`src/rtl/gpr_operand_fetch.sv`:
```
// Operand fetch for the GPR file: sequences up to three reads over one registered read port,
// merges writeback bytes; n reads -> out_valid after n+2 cycles (1 if none); holds output until out_ready.
module gpr_operand_fetch #(
   parameter bit ZERO_BYPASS = 1'b0,
   parameter int TidMSB      = 2
) (
   input  logic              clk,
   input  logic              rst_n,
   input  logic              in_valid,
   output logic              in_ready,
   input  logic [TidMSB:0]   in_tid,
   input  logic [31:0]       in_ir,
   input  logic [5:0]        in_ra,
   input  logic [5:0]        in_rb,
   input  logic [5:0]        in_rc,
   input  logic [2:0]        in_use,
   output logic [TidMSB+6:0] rf_ra,
   input  logic [31:0]       rf_o,
   input  logic [3:0]        wb_wr,
   input  logic [TidMSB+6:0] wb_wa,
   input  logic [31:0]       wb_i,
   output logic              out_valid,
   input  logic              out_ready,
   output logic [TidMSB:0]   out_tid,
   output logic [31:0]       out_ir,
   output logic [31:0]       out_a,
   output logic [31:0]       out_b,
   output logic [31:0]       out_c
);

   typedef enum logic [1:0] {IDLE, RD, CAP, OUT} state_t;

   state_t           state;
   logic [TidMSB:0]  tid_q;
   logic [31:0]      ir_q;
   logic [5:0]       rn_q [3];
   logic [1:0]       lst [3];
   logic [1:0]       cnt;
   logic [1:0]       idx;
   logic [1:0]       prev;
   logic             prev_vld;
   logic [2:0]       capd;
   logic [31:0]      opnd [3];

   logic [5:0]       rn_in [3];
   logic [1:0]       nlst [3];
   logic [1:0]       ncnt;

   assign rn_in = '{in_ra, in_rb, in_rc};

   // Fetch list: used sources in a, b, c order, skipping r0 when it is hardwired to zero.
   always_comb begin
      nlst = '{default: 2'd0};
      ncnt = 2'd0;
      for (int s = 0; s < 3; s++) begin
         if (in_use[s] && !(ZERO_BYPASS && rn_in[s] == 6'd0)) begin
            nlst[ncnt] = s[1:0];
            ncnt       = ncnt + 2'd1;
         end
      end
   end

   always_comb begin
      rf_ra = '0;
      case (state)
         RD:      rf_ra = {tid_q, rn_q[lst[idx]]};
         CAP:     rf_ra = {tid_q, rn_q[prev]};
         default: rf_ra = '0;
      endcase
   end

   function automatic logic [31:0] merge(input logic [31:0] base, input logic [TidMSB+6:0] addr);
      for (int k = 0; k < 4; k++)
         merge[8*k +: 8] = (wb_wr[k] && wb_wa == addr) ? wb_i[8*k +: 8] : base[8*k +: 8];
   endfunction

   always_ff @(posedge clk) begin
      if (!rst_n) begin
         state    <= IDLE;
         tid_q    <= '0;
         ir_q     <= '0;
         rn_q     <= '{default: 6'd0};
         lst      <= '{default: 2'd0};
         cnt      <= 2'd0;
         idx      <= 2'd0;
         prev     <= 2'd0;
         prev_vld <= 1'b0;
         capd     <= 3'b000;
         opnd     <= '{default: 32'd0};
      end else begin
         case (state)
            IDLE: if (in_valid) begin
               tid_q    <= in_tid;
               ir_q     <= in_ir;
               rn_q     <= rn_in;
               lst      <= nlst;
               cnt      <= ncnt;
               idx      <= 2'd0;
               prev_vld <= 1'b0;
               capd     <= 3'b000;
               opnd     <= '{default: 32'd0};
               state    <= (ncnt != 2'd0) ? RD : OUT;
            end
            RD, CAP: begin
               // Held operands track writebacks; the capture below overrides its own slot.
               for (int s = 0; s < 3; s++)
                  if (capd[s]) opnd[s] <= merge(opnd[s], {tid_q, rn_q[s]});
               if (prev_vld || state == CAP) begin
                  opnd[prev] <= merge(rf_o, {tid_q, rn_q[prev]});
                  capd[prev] <= 1'b1;
               end
               if (state == RD) begin
                  prev     <= lst[idx];
                  prev_vld <= 1'b1;
                  idx      <= idx + 2'd1;
                  if (idx == cnt - 2'd1) state <= CAP;
               end else begin
                  prev_vld <= 1'b0;
                  state    <= OUT;
               end
            end
            OUT: if (out_ready) state <= IDLE;
            default: state <= IDLE;
         endcase
      end
   end

   assign in_ready  = rst_n && (state == IDLE);
   assign out_valid = (state == OUT);
   assign out_tid   = tid_q;
   assign out_ir    = ir_q;
   assign out_a     = opnd[0];
   assign out_b     = opnd[1];
   assign out_c     = opnd[2];

endmodule

```
`config.mk`:
```
export PLATFORM = ihp-sg13g2
export DESIGN_NAME = gpr_operand_fetch
export DESIGN_NICKNAME = d
export VERILOG_FILES = /design/src/rtl/gpr_operand_fetch.sv
export SDC_FILE = /design/constraint.sdc
export NUM_CORES = 1
export LEC_CHECK = 0
export ABC_AREA = 1
export BUFFER_PORTS_ARGS = -buffer_cell sg13g2_buf_4
export CAP_MARGIN = 0
export CELL_PAD_IN_SITES_DETAIL_PLACEMENT = 1
export CELL_PAD_IN_SITES_GLOBAL_PLACEMENT = 1
export CORE_ASPECT_RATIO = 0.75
export CORE_UTILIZATION = 39
export DETAILED_ROUTE_END_ITERATION = 6
export GPL_TIMING_DRIVEN = 0
export PLACE_DENSITY = 0.89
export SKIP_CTS_REPAIR_TIMING = 1
export SYNTH_ARGS = -nofsm -noshare
export SYNTH_HDL_FRONTEND = slang
export SYNTH_SLANG_ARGS = --single-unit
```
`constraint.sdc`:
```
create_clock -name clk -period 1.52 [get_ports clk]
set_clock_uncertainty 0.15 [all_clocks]
set_input_delay 0.076 -clock clk [delete_from_list [all_inputs] [get_ports clk]]
set_output_delay 0.076 -clock clk [all_outputs]
set_load 0.01 [all_outputs]
```
==> results_tabular.tex, run 1 <==
\begin{tabular}{lr}
\hline
Metric & Value \\
\hline
\multicolumn{2}{l}{\textbf{Pwr}} \\
\quad Part of the power in combinational logic & between 20\% and 30\% \\
\quad Ratio of total power to cell area & 470 nW/um2 \\
\quad Clock Power Share & approximately 32\% \\
\quad Switching power summed over all nets & a little over 4000 uW \\
\quad Share of power burned in registers & around 43\% \\
\quad Net switching fraction of the power & between 20\% and 30\% \\
\quad Leakage power summed over all cells & around 1.2 uW \\
\quad Peak supply drop & around 13 mV \\
\quad Internal Dissipation & between 10000 and 15000 uW \\
\quad Overall power after layout & 15200 uW \\
\multicolumn{2}{l}{\textbf{Clock network}} \\
\quad Maximum root-to-sink buffer count & 3 \\
\quad TritonCTS clock tree & done \\
\quad Number of clock sinks & between 150 and 200 \\
\quad Num CTS Buffers & around 50 \\
\quad Root Buffer & buf\_8 \\
\quad Clock slew at the register clock pins of the worst setup and hold paths & 0.03 ns \\
\quad Number of levels in the clock H-tree & 5 \\
\quad Skew-Pair Late Insertion Delay & 0.39 ns \\
\multicolumn{2}{l}{\textbf{Finish}} \\
\quad Net count reported at finish & $\sim$2500 \\
\quad Layout overhead on the synthesized area & 52.8\% \\
\quad Leading cell type in the layout, fill and taps excluded & buf\_4 \\
\quad Ant diodes & 0 \\
\quad End-of-flow core utilization & 61.2\% \\
\quad Combined flip-flop and latch cell area & between 8000 and 9000 um2 \\
\quad Fraction of final layout cells with drive strength greater than 1 & between 30\% and 40\% \\
\quad Total area of multi-input combinational cells & around 11000 um2 \\
\quad Filler instances & $\sim$3700 \\
\quad Highest-count cells in the layout ignoring fill and taps & 296 x buf\_4, 199 x nand2\_1, 188 x buf\_1 \\
\multicolumn{2}{l}{\textbf{Die}} \\
\quad Top Ports & 279 \\
\quad Width of the die & just over 300 um \\
\quad Total number of placement rows & 52 \\
\quad Number of well taps & 0 \\
\quad Initial cell density of the core & 40.0\% \\
\quad DIE HEIGHT & roughly 240 um \\
\quad Overall die area & slightly above 70000 um2 \\
\quad Placeable Area & between 50000 and 60000 um2 \\
\multicolumn{2}{l}{\textbf{STA}} \\
\quad Fin crit period & $\sim$2.2 ns \\
\quad Portion of the clock cycle consumed by the worst path in the final layout & 142\% \\
\quad Unrepaired setup endpoints after global routing & true \\
\quad Max Freq & about 0.46 GHz \\
\quad Pins over their fanout limit & 1 \\
\quad Slew at the pin closest to its max-slew limit & around 0.39 ns \\
\quad Relative max-transition margin & between 80\% and 90\% \\
\quad Final number of setup-violating endpoints & approximately 120 \\
\quad Final setup margin & -0.644 ns \\
\quad Final count of pins violating max slew & 0 \\
\quad Number of hold violations in the final report & 0 \\
\quad Post-route setup TNS & -54.16 ns \\
\multicolumn{2}{l}{\textbf{Synth}} \\
\quad Ys flop type & dfrbpq\_1 \\
\quad Yosys cell types & 30 \\
\quad Flip-flop and latch count after synthesis & 166 \\
\quad Syn avg cell area & $\sim$13 um2 \\
\quad Portion of the post-synthesis area used by sequential elements & between 30\% and 40\% \\
\quad Number of warnings printed during yosys synthesis & 1 \\
\quad Mapped cell area & 21100 um2 \\
\quad Number of standard cells after synthesis & about 1600 \\
\multicolumn{2}{l}{\textbf{Worst setup path}} \\
\quad Cell-by-cell trace of the critical path & buf\_8, nor2\_2, buf\_8, buf\_1, nand2\_2, nand3\_1, nand2\_1, nand3\_1, nor2b\_2, buf\_8, buf\_16, nand3\_1, buf\_8, nand2\_2, buf\_1, nand3\_1, nand2\_2, a21oi\_2 \\
\quad Launching element type of the critical path & register \\
\quad Terminus of the critical flop-to-flop path & out\_c[7]\$\_SDFFE\_PN0P\_ \\
\quad Reg2Reg Launch Point & prev[1]\$\_SDFFE\_PN0P\_ \\
\quad Required time of the worst setup path & 1.62 ns \\
\quad Highest-delay cell along the critical path & dfrbpq\_1 \\
\quad Number of cell instances on the worst register-to-register path & 18 \\
\quad Largest stage delay on the critical path & around 0.20 ns \\
\quad Crit path max fanout & 8 \\
\quad Worst reg-to-reg setup slack & -0.64 ns \\
\quad Worst setup path class & register to register \\
\quad Kind of end point of the critical path & register \\
\quad Crit path arrival time & 2.26 ns \\
\multicolumn{2}{l}{\textbf{Job}} \\
\quad Reported max-cap violation count & 0 \\
\multicolumn{2}{l}{\textbf{Global routing}} \\
\quad Initial antenna violation count & 0 \\
\quad Pin count of the biggest net entering global routing & 17 \\
\quad Vias in the first global route & 13800 \\
\quad Overflow left after global routing & 0 \\
\quad Overall track demand over capacity in global routing & 13.6\% \\
\quad First-pass GRT wire length & around 110000 um \\
\multicolumn{2}{l}{\textbf{Hold path}} \\
\quad Worst Hold Path EP & out\_b[21]\$\_SDFFE\_PN0P\_ \\
\quad Hold path depth & 8 \\
\quad Launch point of the worst hold path & wb\_wr[2] \\
\quad Worst hold-check path type & input pin to register \\
\multicolumn{2}{l}{\textbf{Status}} \\
\quad Failing checks & max-fanout violations, negative setup slack \\
\quad Result of the run & finished, violations left \\
\multicolumn{2}{l}{\textbf{Placement}} \\
\quad Final weighted congestion in routability-driven placement & around 0.54 \\
\quad Number of I/O port buffers & around 270 \\
\quad HPWL after DPL & slightly above 60000 um \\
\multicolumn{2}{l}{\textbf{Detailed routing}} \\
\quad Routed wire per std cell & around 42 um \\
\quad Wire length the detailed router placed on Metal2 & about 46000 um \\
\quad Metal4 layer wire length in the routed design & between 10000 and 15000 um \\
\quad Total DRC errors in the routed layout & 0 \\
\quad Via-to-Cell Ratio & around 6.9 \\
\quad DR WL Metal3 & $\sim$40000 um \\
\quad Initial drt markers & 1673 \\
\quad Final routed wirelength across all metal layers & 99400 um \\
\quad First-pass iteration count of the detailed router & 5 \\
\quad Antenna-violating nets left & 0 \\
\quad Via count of the routed design & about 16000 \\
\hline
\end{tabular}
-- state kept, by name, indices dropped and copies added (netlist names) --
name      count
out_a        32
out_b        32
out_c        32
out_ir       32
rn_q         18
lst           5
capd          3
out_tid       3
cnt           2
idx           2
prev          2
state         2
prev_vld      1
-- cells in the mapped netlist (4+ instances only) --
cell type	n	share of area, %
nor2_1	151	5.2
nand4_1	99	5.1
xnor2_1	12	0.82
o21ai_1	74	3.2
nor2b_1	99	4.3
a21oi_2	90	6.2
nand2_2	130	6.7
buf_8	7	0.78
a21oi_1	147	6.3
buf_4	9	0.62
inv_1	95	2.4
a22oi_1	4	0.21
buf_1	86	3.0
nand2_1	205	7.0
nor3_1	14	0.60
buf_2	26	1.1
xor2_1	4	0.27
nand3_1	136	5.8
dfrbpq_1	166	39
nor2_2	13	0.67
-- worst max-delay path, delay by kind of cell (launching register included) --
family	cells	cell delay, ns
buffers and inverters	7	0.68
flip-flops	1	0.20
AND/OR/NAND/NOR	10	0.93
AO/OA/AOI/OAI	1	0.07
-- power groups by stage --
stage	registers, uW	logic [uW]	clock network (uW)
after floorplan	6520	1390	0
after global placement	6510	2450	0
after detailed placement	6520	2740	0
after CTS	6480	2780	4730
after global routing	6540	3910	5050
final	6520	3750	4890
-- stage by stage --
step	hold WS [ns]	setup slack, ns	cell area [um2]	instances
3_5_place_dp	0.133	-1.12	27000	2124
6_report	0.0576	-0.644	32300	2376
2_1_floorplan	0.0312	0.00522	22300	1745
3_3_place_gp	0.127	-0.511	26200	2016
4_1_cts	-0.269	-1.14	28600	2179
5_1_grt	0.0503	-0.771	32300	2376
-- cell type report --
type	count	area share, %
Clock buffer	49	4.66
Timing Repair Buffer	579	25.2
Inverter	97	1.74
Multi-Input combinational cell	1185	34.9
Clock inverter	6	0.101
Sequential cell	166	25.2
Tie cell	166	3.73
Buffer	128	4.43
-- metal layers --
metal	up-vias	share of wire, %	GRT usage [%]
Metal5	-	1.4	0.294
Metal2	8018	46	32.2
Metal3	1448	40	22.3
Metal1	6833	-	-
Metal4	92	13	0.669
-- kinds of logic after synthesis --
kind of cell | Yosys count | synth area share, %
other cells | 1 | 0.0344
xor+xnor | 16 | 1.10
compound gates | 315 | 15.9
flops | 166 | 38.5
simple gates | 854 | 35.8
buf+inv | 228 | 8.65
-- worst max-delay path by stage --
stage	endpoint	slack [ns]	start	cells past startpoint
6_report	out_c[7]$_SDFFE_PN0P_	-0.64	prev[1]$_SDFFE_PN0P_	18
5_1_grt	out_c[7]$_SDFFE_PN0P_	-0.77	prev[1]$_SDFFE_PN0P_	18
4_1_cts	out_b[7]$_SDFFE_PN0P_	-1.14	prev[0]$_SDFFE_PN0P_	17
3_5_place_dp	out_b[7]$_SDFFE_PN0P_	-1.12	prev[0]$_SDFFE_PN0P_	17
3_3_place_gp	out_c[15]$_SDFFE_PN0P_	-0.51	out_tid[2]$_SDFFE_PN0P_	11
2_1_floorplan	out_c[10]$_SDFFE_PN0P_	0.005	prev[1]$_SDFFE_PN0P_	14
No activity file was read; power rests on OpenSTA's default activity.
==> run 2, diff against run 1 <==
CTS_BUF_LIST = sg13g2_buf_4   (was not set)
==> run 2 against run 1 <==
  * The flow still finishes with violations (max-fanout violations, negative setup slack)
  * Routed wire length is 1.0% lower
  * Critical path depth grew 1
  * Die area unchanged
  * Hold slack lost 0.0068 ns
  * Sequential share of layout area is 0.27 points higher
  * Sequential power about the same
  * Combinational power is 4% higher
==> results_tabular.tex, run 2 (synthesis gave the netlist of run 1 again) <==
\begin{tabular}{lr}
\hline
Metric & Value \\
\hline
\multicolumn{2}{l}{\textbf{Placement}} \\
\quad HPWL after DPL & 62400 um (unchanged) \\
\quad Setup slack after placement & -1.12 ns (unchanged) \\
\quad Number of I/O port buffers & 271 (unchanged) \\
\quad Final weighted congestion in routability-driven placement & 0.543 (unchanged) \\
\multicolumn{2}{l}{\textbf{Hold path}} \\
\quad Hold path depth & 4 (-4) \\
\quad Worst Hold Path EP & out\_b[25]\$\_SDFFE\_PN0P\_ \\
\quad Worst hold-check path type & input pin to register \\
\quad Launch point of the worst hold path & rst\_n \\
\multicolumn{2}{l}{\textbf{Global routing}} \\
\quad Vias in the first global route & 13700 (-0.40\%) \\
\quad Pin count of the biggest net entering global routing & 17 (unchanged) \\
\quad Overflow left after global routing & 0 (unchanged) \\
\quad Overall track demand over capacity in global routing & 13.4\% (-0.23 points) \\
\quad Initial antenna violation count & 0 (unchanged) \\
\quad First-pass GRT wire length & 108000 um (-1.5\%) \\
\multicolumn{2}{l}{\textbf{Detailed routing}} \\
\quad Wire length the detailed router placed on Metal2 & 46200 um (+0.91\%) \\
\quad Initial drt markers & 1577 (-5.7\%) \\
\quad DR WL Metal3 & 40200 um (+1.4\%) \\
\quad Via-to-Cell Ratio & 6.76 (-2.0\%) \\
\quad Routed wire per std cell & 40.8 um (-2.4\%) \\
\quad Via count of the routed design & 16300 (-0.67\%) \\
\quad Total DRC errors in the routed layout & 0 (unchanged) \\
\quad Final routed wirelength across all metal layers & 98400 um (-1.0\%) \\
\quad Antenna-violating nets left & 0 (unchanged) \\
\quad Metal4 layer wire length in the routed design & 11200 um (-12\%) \\
\quad First-pass iteration count of the detailed router & 5 (unchanged) \\
\multicolumn{2}{l}{\textbf{Finish}} \\
\quad Highest-count cells in the layout ignoring fill and taps & 348 x buf\_4, 211 x buf\_1, 195 x nand2\_1 \\
\quad Fraction of final layout cells with drive strength greater than 1 & 30.8\% (+0.58 points) \\
\quad Net count reported at finish & 2542 (+1.3\%) \\
\quad Ant diodes & 0 (unchanged) \\
\quad Filler instances & 3716 (+1.2\%) \\
\quad Leading cell type in the layout, fill and taps excluded & buf\_4 \\
\quad Layout overhead on the synthesized area & 51.3\% \\
\multicolumn{2}{l}{\textbf{STA}} \\
\quad Portion of the clock cycle consumed by the worst path in the final layout & 147\% (+4.2 points) \\
\quad Number of hold violations in the final report & 0 (unchanged) \\
\quad Final number of setup-violating endpoints & 114 (-2.6\%) \\
\quad Final setup margin & -0.708 ns (-0.0639 ns) \\
\quad Fin crit period & 2.23 ns (+0.0639 ns) \\
\quad Unrepaired setup endpoints after global routing & true \\
\quad Pins over their fanout limit & 1 (unchanged) \\
\quad Final count of pins violating max slew & 0 (unchanged) \\
\quad Post-route setup TNS & -57.67 ns (-3.51 ns) \\
\quad Relative max-transition margin & 83.0\% (-1.3 points) \\
\quad Slew at the pin closest to its max-slew limit & 0.425 ns (+0.0337 ns) \\
\quad Max Freq & 0.449 GHz (-2.9\%) \\
\multicolumn{2}{l}{\textbf{Die}} \\
\quad Placeable Area & 52700 um2 (unchanged) \\
\quad Total number of placement rows & 52 (unchanged) \\
\quad Initial cell density of the core & 40.0\% (unchanged) \\
\quad Overall die area & 71800 um2 (unchanged) \\
\quad Number of well taps & 0 (unchanged) \\
\quad Width of the die & 304 um (unchanged) \\
\quad DIE HEIGHT & 237 um (unchanged) \\
\quad Top Ports & 279 (unchanged) \\
\multicolumn{2}{l}{\textbf{Worst setup path}} \\
\quad Worst reg-to-reg setup slack & -0.71 ns (-0.06 ns) \\
\quad Reg2Reg Launch Point & prev[1]\$\_SDFFE\_PN0P\_ \\
\quad Terminus of the critical flop-to-flop path & out\_b[7]\$\_SDFFE\_PN0P\_ \\
\quad Required time of the worst setup path & 1.65 ns (+0.03 ns) \\
\quad Largest stage delay on the critical path & 0.27 ns (+0.07 ns) \\
\quad Kind of end point of the critical path & register \\
\quad Launching element type of the critical path & register \\
\quad Highest-delay cell along the critical path & nand4\_1 \\
\quad Crit path arrival time & 2.36 ns (+0.10 ns) \\
\quad Crit path max fanout & 8 (unchanged) \\
\quad Number of cell instances on the worst register-to-register path & 19 (+1) \\
\quad Cell-by-cell trace of the critical path & buf\_8, nor2\_2, buf\_8, buf\_2, nand2\_2, nand2\_2, nor2b\_2, nor2\_2, nor2\_2, nand2\_2, nor2\_2, buf\_8, buf\_16, buf\_16, buf\_8, nand4\_1, nand3\_1, nand2\_2, a21oi\_2 \\
\quad Worst setup path class & register to register \\
\multicolumn{2}{l}{\textbf{Pwr}} \\
\quad Leakage power summed over all cells & 1.24 uW (-0.44\%) \\
\quad Overall power after layout & 12900 uW (-15\%) \\
\quad Ratio of total power to cell area & 405 nW/um2 (-14\%) \\
\quad Peak supply drop & 21.1 mV (+68\%) \\
\multicolumn{2}{l}{\textbf{Job}} \\
\quad Reported max-cap violation count & 0 (unchanged) \\
\multicolumn{2}{l}{\textbf{Clock network}} \\
\quad Number of clock sinks & 166 (unchanged) \\
\quad TritonCTS clock tree & done \\
\quad Root Buffer & buf\_4 \\
\quad Clock slew at the register clock pins of the worst setup and hold paths & 0.06 ns (+0.03 ns) \\
\quad Number of levels in the clock H-tree & 5 (unchanged) \\
\quad Num CTS Buffers & 49 (unchanged) \\
\quad Skew-Pair Late Insertion Delay & 0.42 ns (+0.03 ns) \\
\quad Maximum root-to-sink buffer count & 3 (unchanged) \\
\multicolumn{2}{l}{\textbf{Status}} \\
\quad Result of the run & finished, violations left \\
\quad Failing checks & max-fanout violations, negative setup slack \\
\hline
\end{tabular}
run 2: changes by cell type in the layout (fill, tap and decap cells not counted), moves of 4 or more:
cell      delta
nand2_1      -4
dfrbpq_2     +5
buf_1       +23
buf_8       -32
nor2_1       -4
nor2_2       +4
dfrbpq_1     -5
nand2_2      +4
buf_4       +52
buf_16      -13
run 2: through the flow:
stage / utilization, % / instances / hold WS, ns / area, um2
floorplan: - / 1745 / 0.0312 / 22300
global placement: 49.8 / 2016 / 0.127 / 26200
detailed placement: 51.2 / 2124 / 0.133 / 27000
CTS: 52.7 / 2179 / -0.308 / 27800
global route: 60.6 / 2409 / 0.0307 / 32000
finish: 60.6 / 2409 / 0.0508 / 32000
run 2: routing by layer:
layer | up-vias | part of all wire, % | track usage [%]
Metal2 | 8000 | 47 | 31.2
Metal5 | - | 0.89 | 0.204
Metal3 | 1327 | 41 | 22.4
Metal1 | 6889 | - | -
Metal4 | 65 | 11 | 0.633
run 2: worst max-delay path by stage:
stage | cells past startpoint | endpoint | from
after global placement | 11 | out_c[15]$_SDFFE_PN0P_ | out_tid[2]$_SDFFE_PN0P_
after floorplan | 14 | out_c[10]$_SDFFE_PN0P_ | prev[1]$_SDFFE_PN0P_
after global routing | 20 | out_a[25]$_SDFFE_PN0P_ | prev[1]$_SDFFE_PN0P_
final | 19 | out_b[7]$_SDFFE_PN0P_ | prev[1]$_SDFFE_PN0P_
after detailed placement | 17 | out_b[7]$_SDFFE_PN0P_ | prev[0]$_SDFFE_PN0P_
after CTS | 17 | out_b[7]$_SDFFE_PN0P_ | prev[0]$_SDFFE_PN0P_
run 2: worst max-delay path, delay by kind of cell (launching register included):
kind,cells,cell delay (ns)
flip-flops,1,0.21
AO/OA/AOI/OAI,1,0.10
AND/OR/NAND/NOR,11,1.05
buffers and inverters,7,0.57
run 2: power by group:
group	internal [uW]	total, uW	switching, uW
clock network	1200	2560	1360
logic	1680	3890	2220
registers	6300	6490	192
total	9170	12900	3770
run 2: cell type report:
type                            instances  area, um2  area share [%]
Buffer                                125       1460            4.58
Clock buffer                           49        711            2.23
Clock inverter                          6       32.7           0.102
Inverter                               97        570            1.78
Multi-Input combinational cell       1185      11300            35.4
Sequential cell                       166       8150            25.5
Tie cell                              166       1200            3.77
Timing Repair Buffer                  615       8500            26.6
==> run 3, diff against run 2 <==
SKIP_CTS_REPAIR_TIMING = not set   (was 1)
==> run 3 against run 2 <==
  * Clock-buffer cell count is the same
  * The run still ends with max-fanout violations, negative setup slack unresolved
  * Critical path depth is 1 higher
  * Total power grew 2.2%
  * Critical path type unchanged
  * First-iteration DRC count increased by 28%
==> results_tabular.tex, run 3 (synthesis gave the netlist of run 1 again) <==
\begin{tabular}{lr}
\hline
Metric & Value \\
\hline
\multicolumn{2}{l}{\textbf{Worst setup path}} \\
\quad Crit path arrival time & 2.40 ns (+0.04 ns) \\
\quad Number of cell instances on the worst register-to-register path & 20 (+1) \\
\quad Required time of the worst setup path & 1.66 ns (about the same) \\
\quad Crit path max fanout & 8 (unchanged) \\
\quad Launching element type of the critical path & register \\
\quad Kind of end point of the critical path & register \\
\quad Worst setup path class & register to register \\
\multicolumn{2}{l}{\textbf{Global routing}} \\
\quad Pin count of the biggest net entering global routing & 17 (unchanged) \\
\quad First-pass GRT wire length & 138000 um (+28\%) \\
\quad Vias in the first global route & 15900 (+16\%) \\
\quad Initial antenna violation count & 0 (unchanged) \\
\quad Overall track demand over capacity in global routing & 17.3\% (+3.9 points) \\
\quad Overflow left after global routing & 0 (unchanged) \\
\multicolumn{2}{l}{\textbf{Finish}} \\
\quad Leading cell type in the layout, fill and taps excluded & buf\_4 \\
\quad Combined flip-flop and latch cell area & 8160 um2 (about the same) \\
\quad Fraction of final layout cells with drive strength greater than 1 & 32.6\% (+1.8 points) \\
\quad Net count reported at finish & 2543 (+0.039\%) \\
\quad Highest-count cells in the layout ignoring fill and taps & 351 x buf\_4, 192 x nand2\_1, 191 x buf\_1 \\
\quad Ant diodes & 0 (unchanged) \\
\quad Filler instances & 3658 (-1.6\%) \\
\quad End-of-flow core utilization & 61.5\% (+0.90 points) \\
\quad Layout overhead on the synthesized area & 53.6\% \\
\quad Total area of multi-input combinational cells & 11400 um2 (+0.56\%) \\
\multicolumn{2}{l}{\textbf{Detailed routing}} \\
\quad Initial drt markers & 2014 (+28\%) \\
\quad Final routed wirelength across all metal layers & 108000 um (+9.7\%) \\
\quad First-pass iteration count of the detailed router & 5 (unchanged) \\
\quad Via-to-Cell Ratio & 7.12 (+5.3\%) \\
\quad Antenna-violating nets left & 0 (unchanged) \\
\quad Routed wire per std cell & 44.8 um (+9.7\%) \\
\quad Total DRC errors in the routed layout & 0 (unchanged) \\
\quad Via count of the routed design & 17200 (+5.4\%) \\
\multicolumn{2}{l}{\textbf{STA}} \\
\quad Relative max-transition margin & 83.0\% (about the same) \\
\quad Unrepaired setup endpoints after global routing & true \\
\quad Pins over their fanout limit & 1 (unchanged) \\
\quad Final count of pins violating max slew & 0 (unchanged) \\
\quad Final setup margin & -0.741 ns (-0.0328 ns) \\
\quad Slew at the pin closest to its max-slew limit & 0.426 ns (+0.00120 ns) \\
\quad Number of hold violations in the final report & 0 (unchanged) \\
\quad Fin crit period & 2.26 ns (+0.0328 ns) \\
\quad Final number of setup-violating endpoints & 128 (+12\%) \\
\quad Portion of the clock cycle consumed by the worst path in the final layout & 149\% (+2.2 points) \\
\quad Max Freq & 0.442 GHz (-1.5\%) \\
\multicolumn{2}{l}{\textbf{Hold path}} \\
\quad Worst hold-check path type & input pin to register \\
\quad Hold path depth & 4 (unchanged) \\
\multicolumn{2}{l}{\textbf{Placement}} \\
\quad HPWL after DPL & 62400 um (unchanged) \\
\quad Setup slack after placement & -1.12 ns (unchanged) \\
\quad Final weighted congestion in routability-driven placement & 0.543 (unchanged) \\
\quad Number of I/O port buffers & 271 (unchanged) \\
\multicolumn{2}{l}{\textbf{Clock network}} \\
\quad TritonCTS clock tree & done \\
\quad Maximum root-to-sink buffer count & 3 (unchanged) \\
\quad Skew-Pair Late Insertion Delay & 0.43 ns (about the same) \\
\quad Clock slew at the register clock pins of the worst setup and hold paths & 0.06 ns (about the same) \\
\quad Num CTS Buffers & 49 (unchanged) \\
\quad Root Buffer & buf\_4 \\
\quad Number of clock sinks & 166 (unchanged) \\
\quad Number of levels in the clock H-tree & 5 (unchanged) \\
\multicolumn{2}{l}{\textbf{Status}} \\
\quad Failing checks & max-fanout violations, negative setup slack \\
\quad Result of the run & finished, violations left \\
\multicolumn{2}{l}{\textbf{Die}} \\
\quad DIE HEIGHT & 237 um (unchanged) \\
\quad Placeable Area & 52700 um2 (unchanged) \\
\quad Overall die area & 71800 um2 (unchanged) \\
\quad Total number of placement rows & 52 (unchanged) \\
\quad Initial cell density of the core & 40.0\% (unchanged) \\
\quad Width of the die & 304 um (unchanged) \\
\quad Top Ports & 279 (unchanged) \\
\quad Number of well taps & 0 (unchanged) \\
\multicolumn{2}{l}{\textbf{Pwr}} \\
\quad Peak supply drop & 7.58 mV (-64\%) \\
\quad Ratio of total power to cell area & 408 nW/um2 (+0.75\%) \\
\quad Leakage power summed over all cells & 1.23 uW (-0.92\%) \\
\multicolumn{2}{l}{\textbf{Job}} \\
\quad Reported max-cap violation count & 0 (unchanged) \\
\hline
\end{tabular}
## run 3: through the flow
step	setup TNS [ns]	hold slack (ns)	std cells	area, um2	total power [uW]
after detailed placement	-108.03	0.133	2124	27000	9270
after global placement	-37.75	0.127	2016	26200	8960
after global routing	-72.58	0.0246	2410	32400	13500
final	-63.96	0.0533	2410	32400	13200
after CTS	-30.33	0.000565	2369	31700	12400
after floorplan	0	0.0312	1745	22300	7910
## run 3: power by group
part           switching [uW]  internal, uW
clock network            1420          1200
registers                 206          6300
logic                    2360          1750
## run 3: final timing paths
| kind | slack, ns | end | from |
|---|---|---|---|
| worst max-delay path | -0.74 | out_a[23]$_SDFFE_PN0P_ | prev[0]$_SDFFE_PN0P_ |
| worst min-delay path | 0.05 | out_b[2]$_SDFFE_PN0P_ | rst_n |
| worst max register to register | -0.74 | out_a[23]$_SDFFE_PN0P_ | prev[0]$_SDFFE_PN0P_ |
| worst min register to register | 0.14 | out_ir[21]$_SDFFE_PN0P_ | out_ir[21]$_SDFFE_PN0P_ |
## run 3: cell type report
type	instances	area share, %
Inverter	97	1.84
Buffer	122	4.81
Timing Repair Buffer	619	27.1
Sequential cell	166	25.1
Clock inverter	6	0.101
Clock buffer	49	2.19
Multi-Input combinational cell	1185	35.1
Tie cell	166	3.72
## run 3: worst max-delay path, stage by stage (launching register included)
cell,delay (ns)
dfrbpq_2,0.20
buf_8,0.08
buf_1,0.10
nand3_1,0.10
nand2_2,0.07
nor2b_2,0.09
nor2_2,0.05
nor2_1,0.10
nand2_1,0.13
nor2_2,0.09
buf_8,0.09
buf_16,0.07
buf_1,0.09
buf_8,0.08
buf_16,0.07
buf_16,0.07
nand4_1,0.13
buf_2,0.14
nand3_1,0.06
nand2_2,0.06
a21oi_2,0.09
## run 3: what timing repair did
action	in CTS	in global routing
gates resized for setup	198	89
setup buffers	63	52
pin swaps	100	68
hold endpoints to repair	162	0
hold buffers	135	0
endpoints found under the setup margin	145	154
## run 3: metal layers
layer	vias up	track usage [%]	routed length, um
Metal5	-	0.152	1460
Metal4	123	3.44	17600
Metal3	1850	25.6	42300
Metal2	8290	42.2	46700
Metal1	6893	-	-
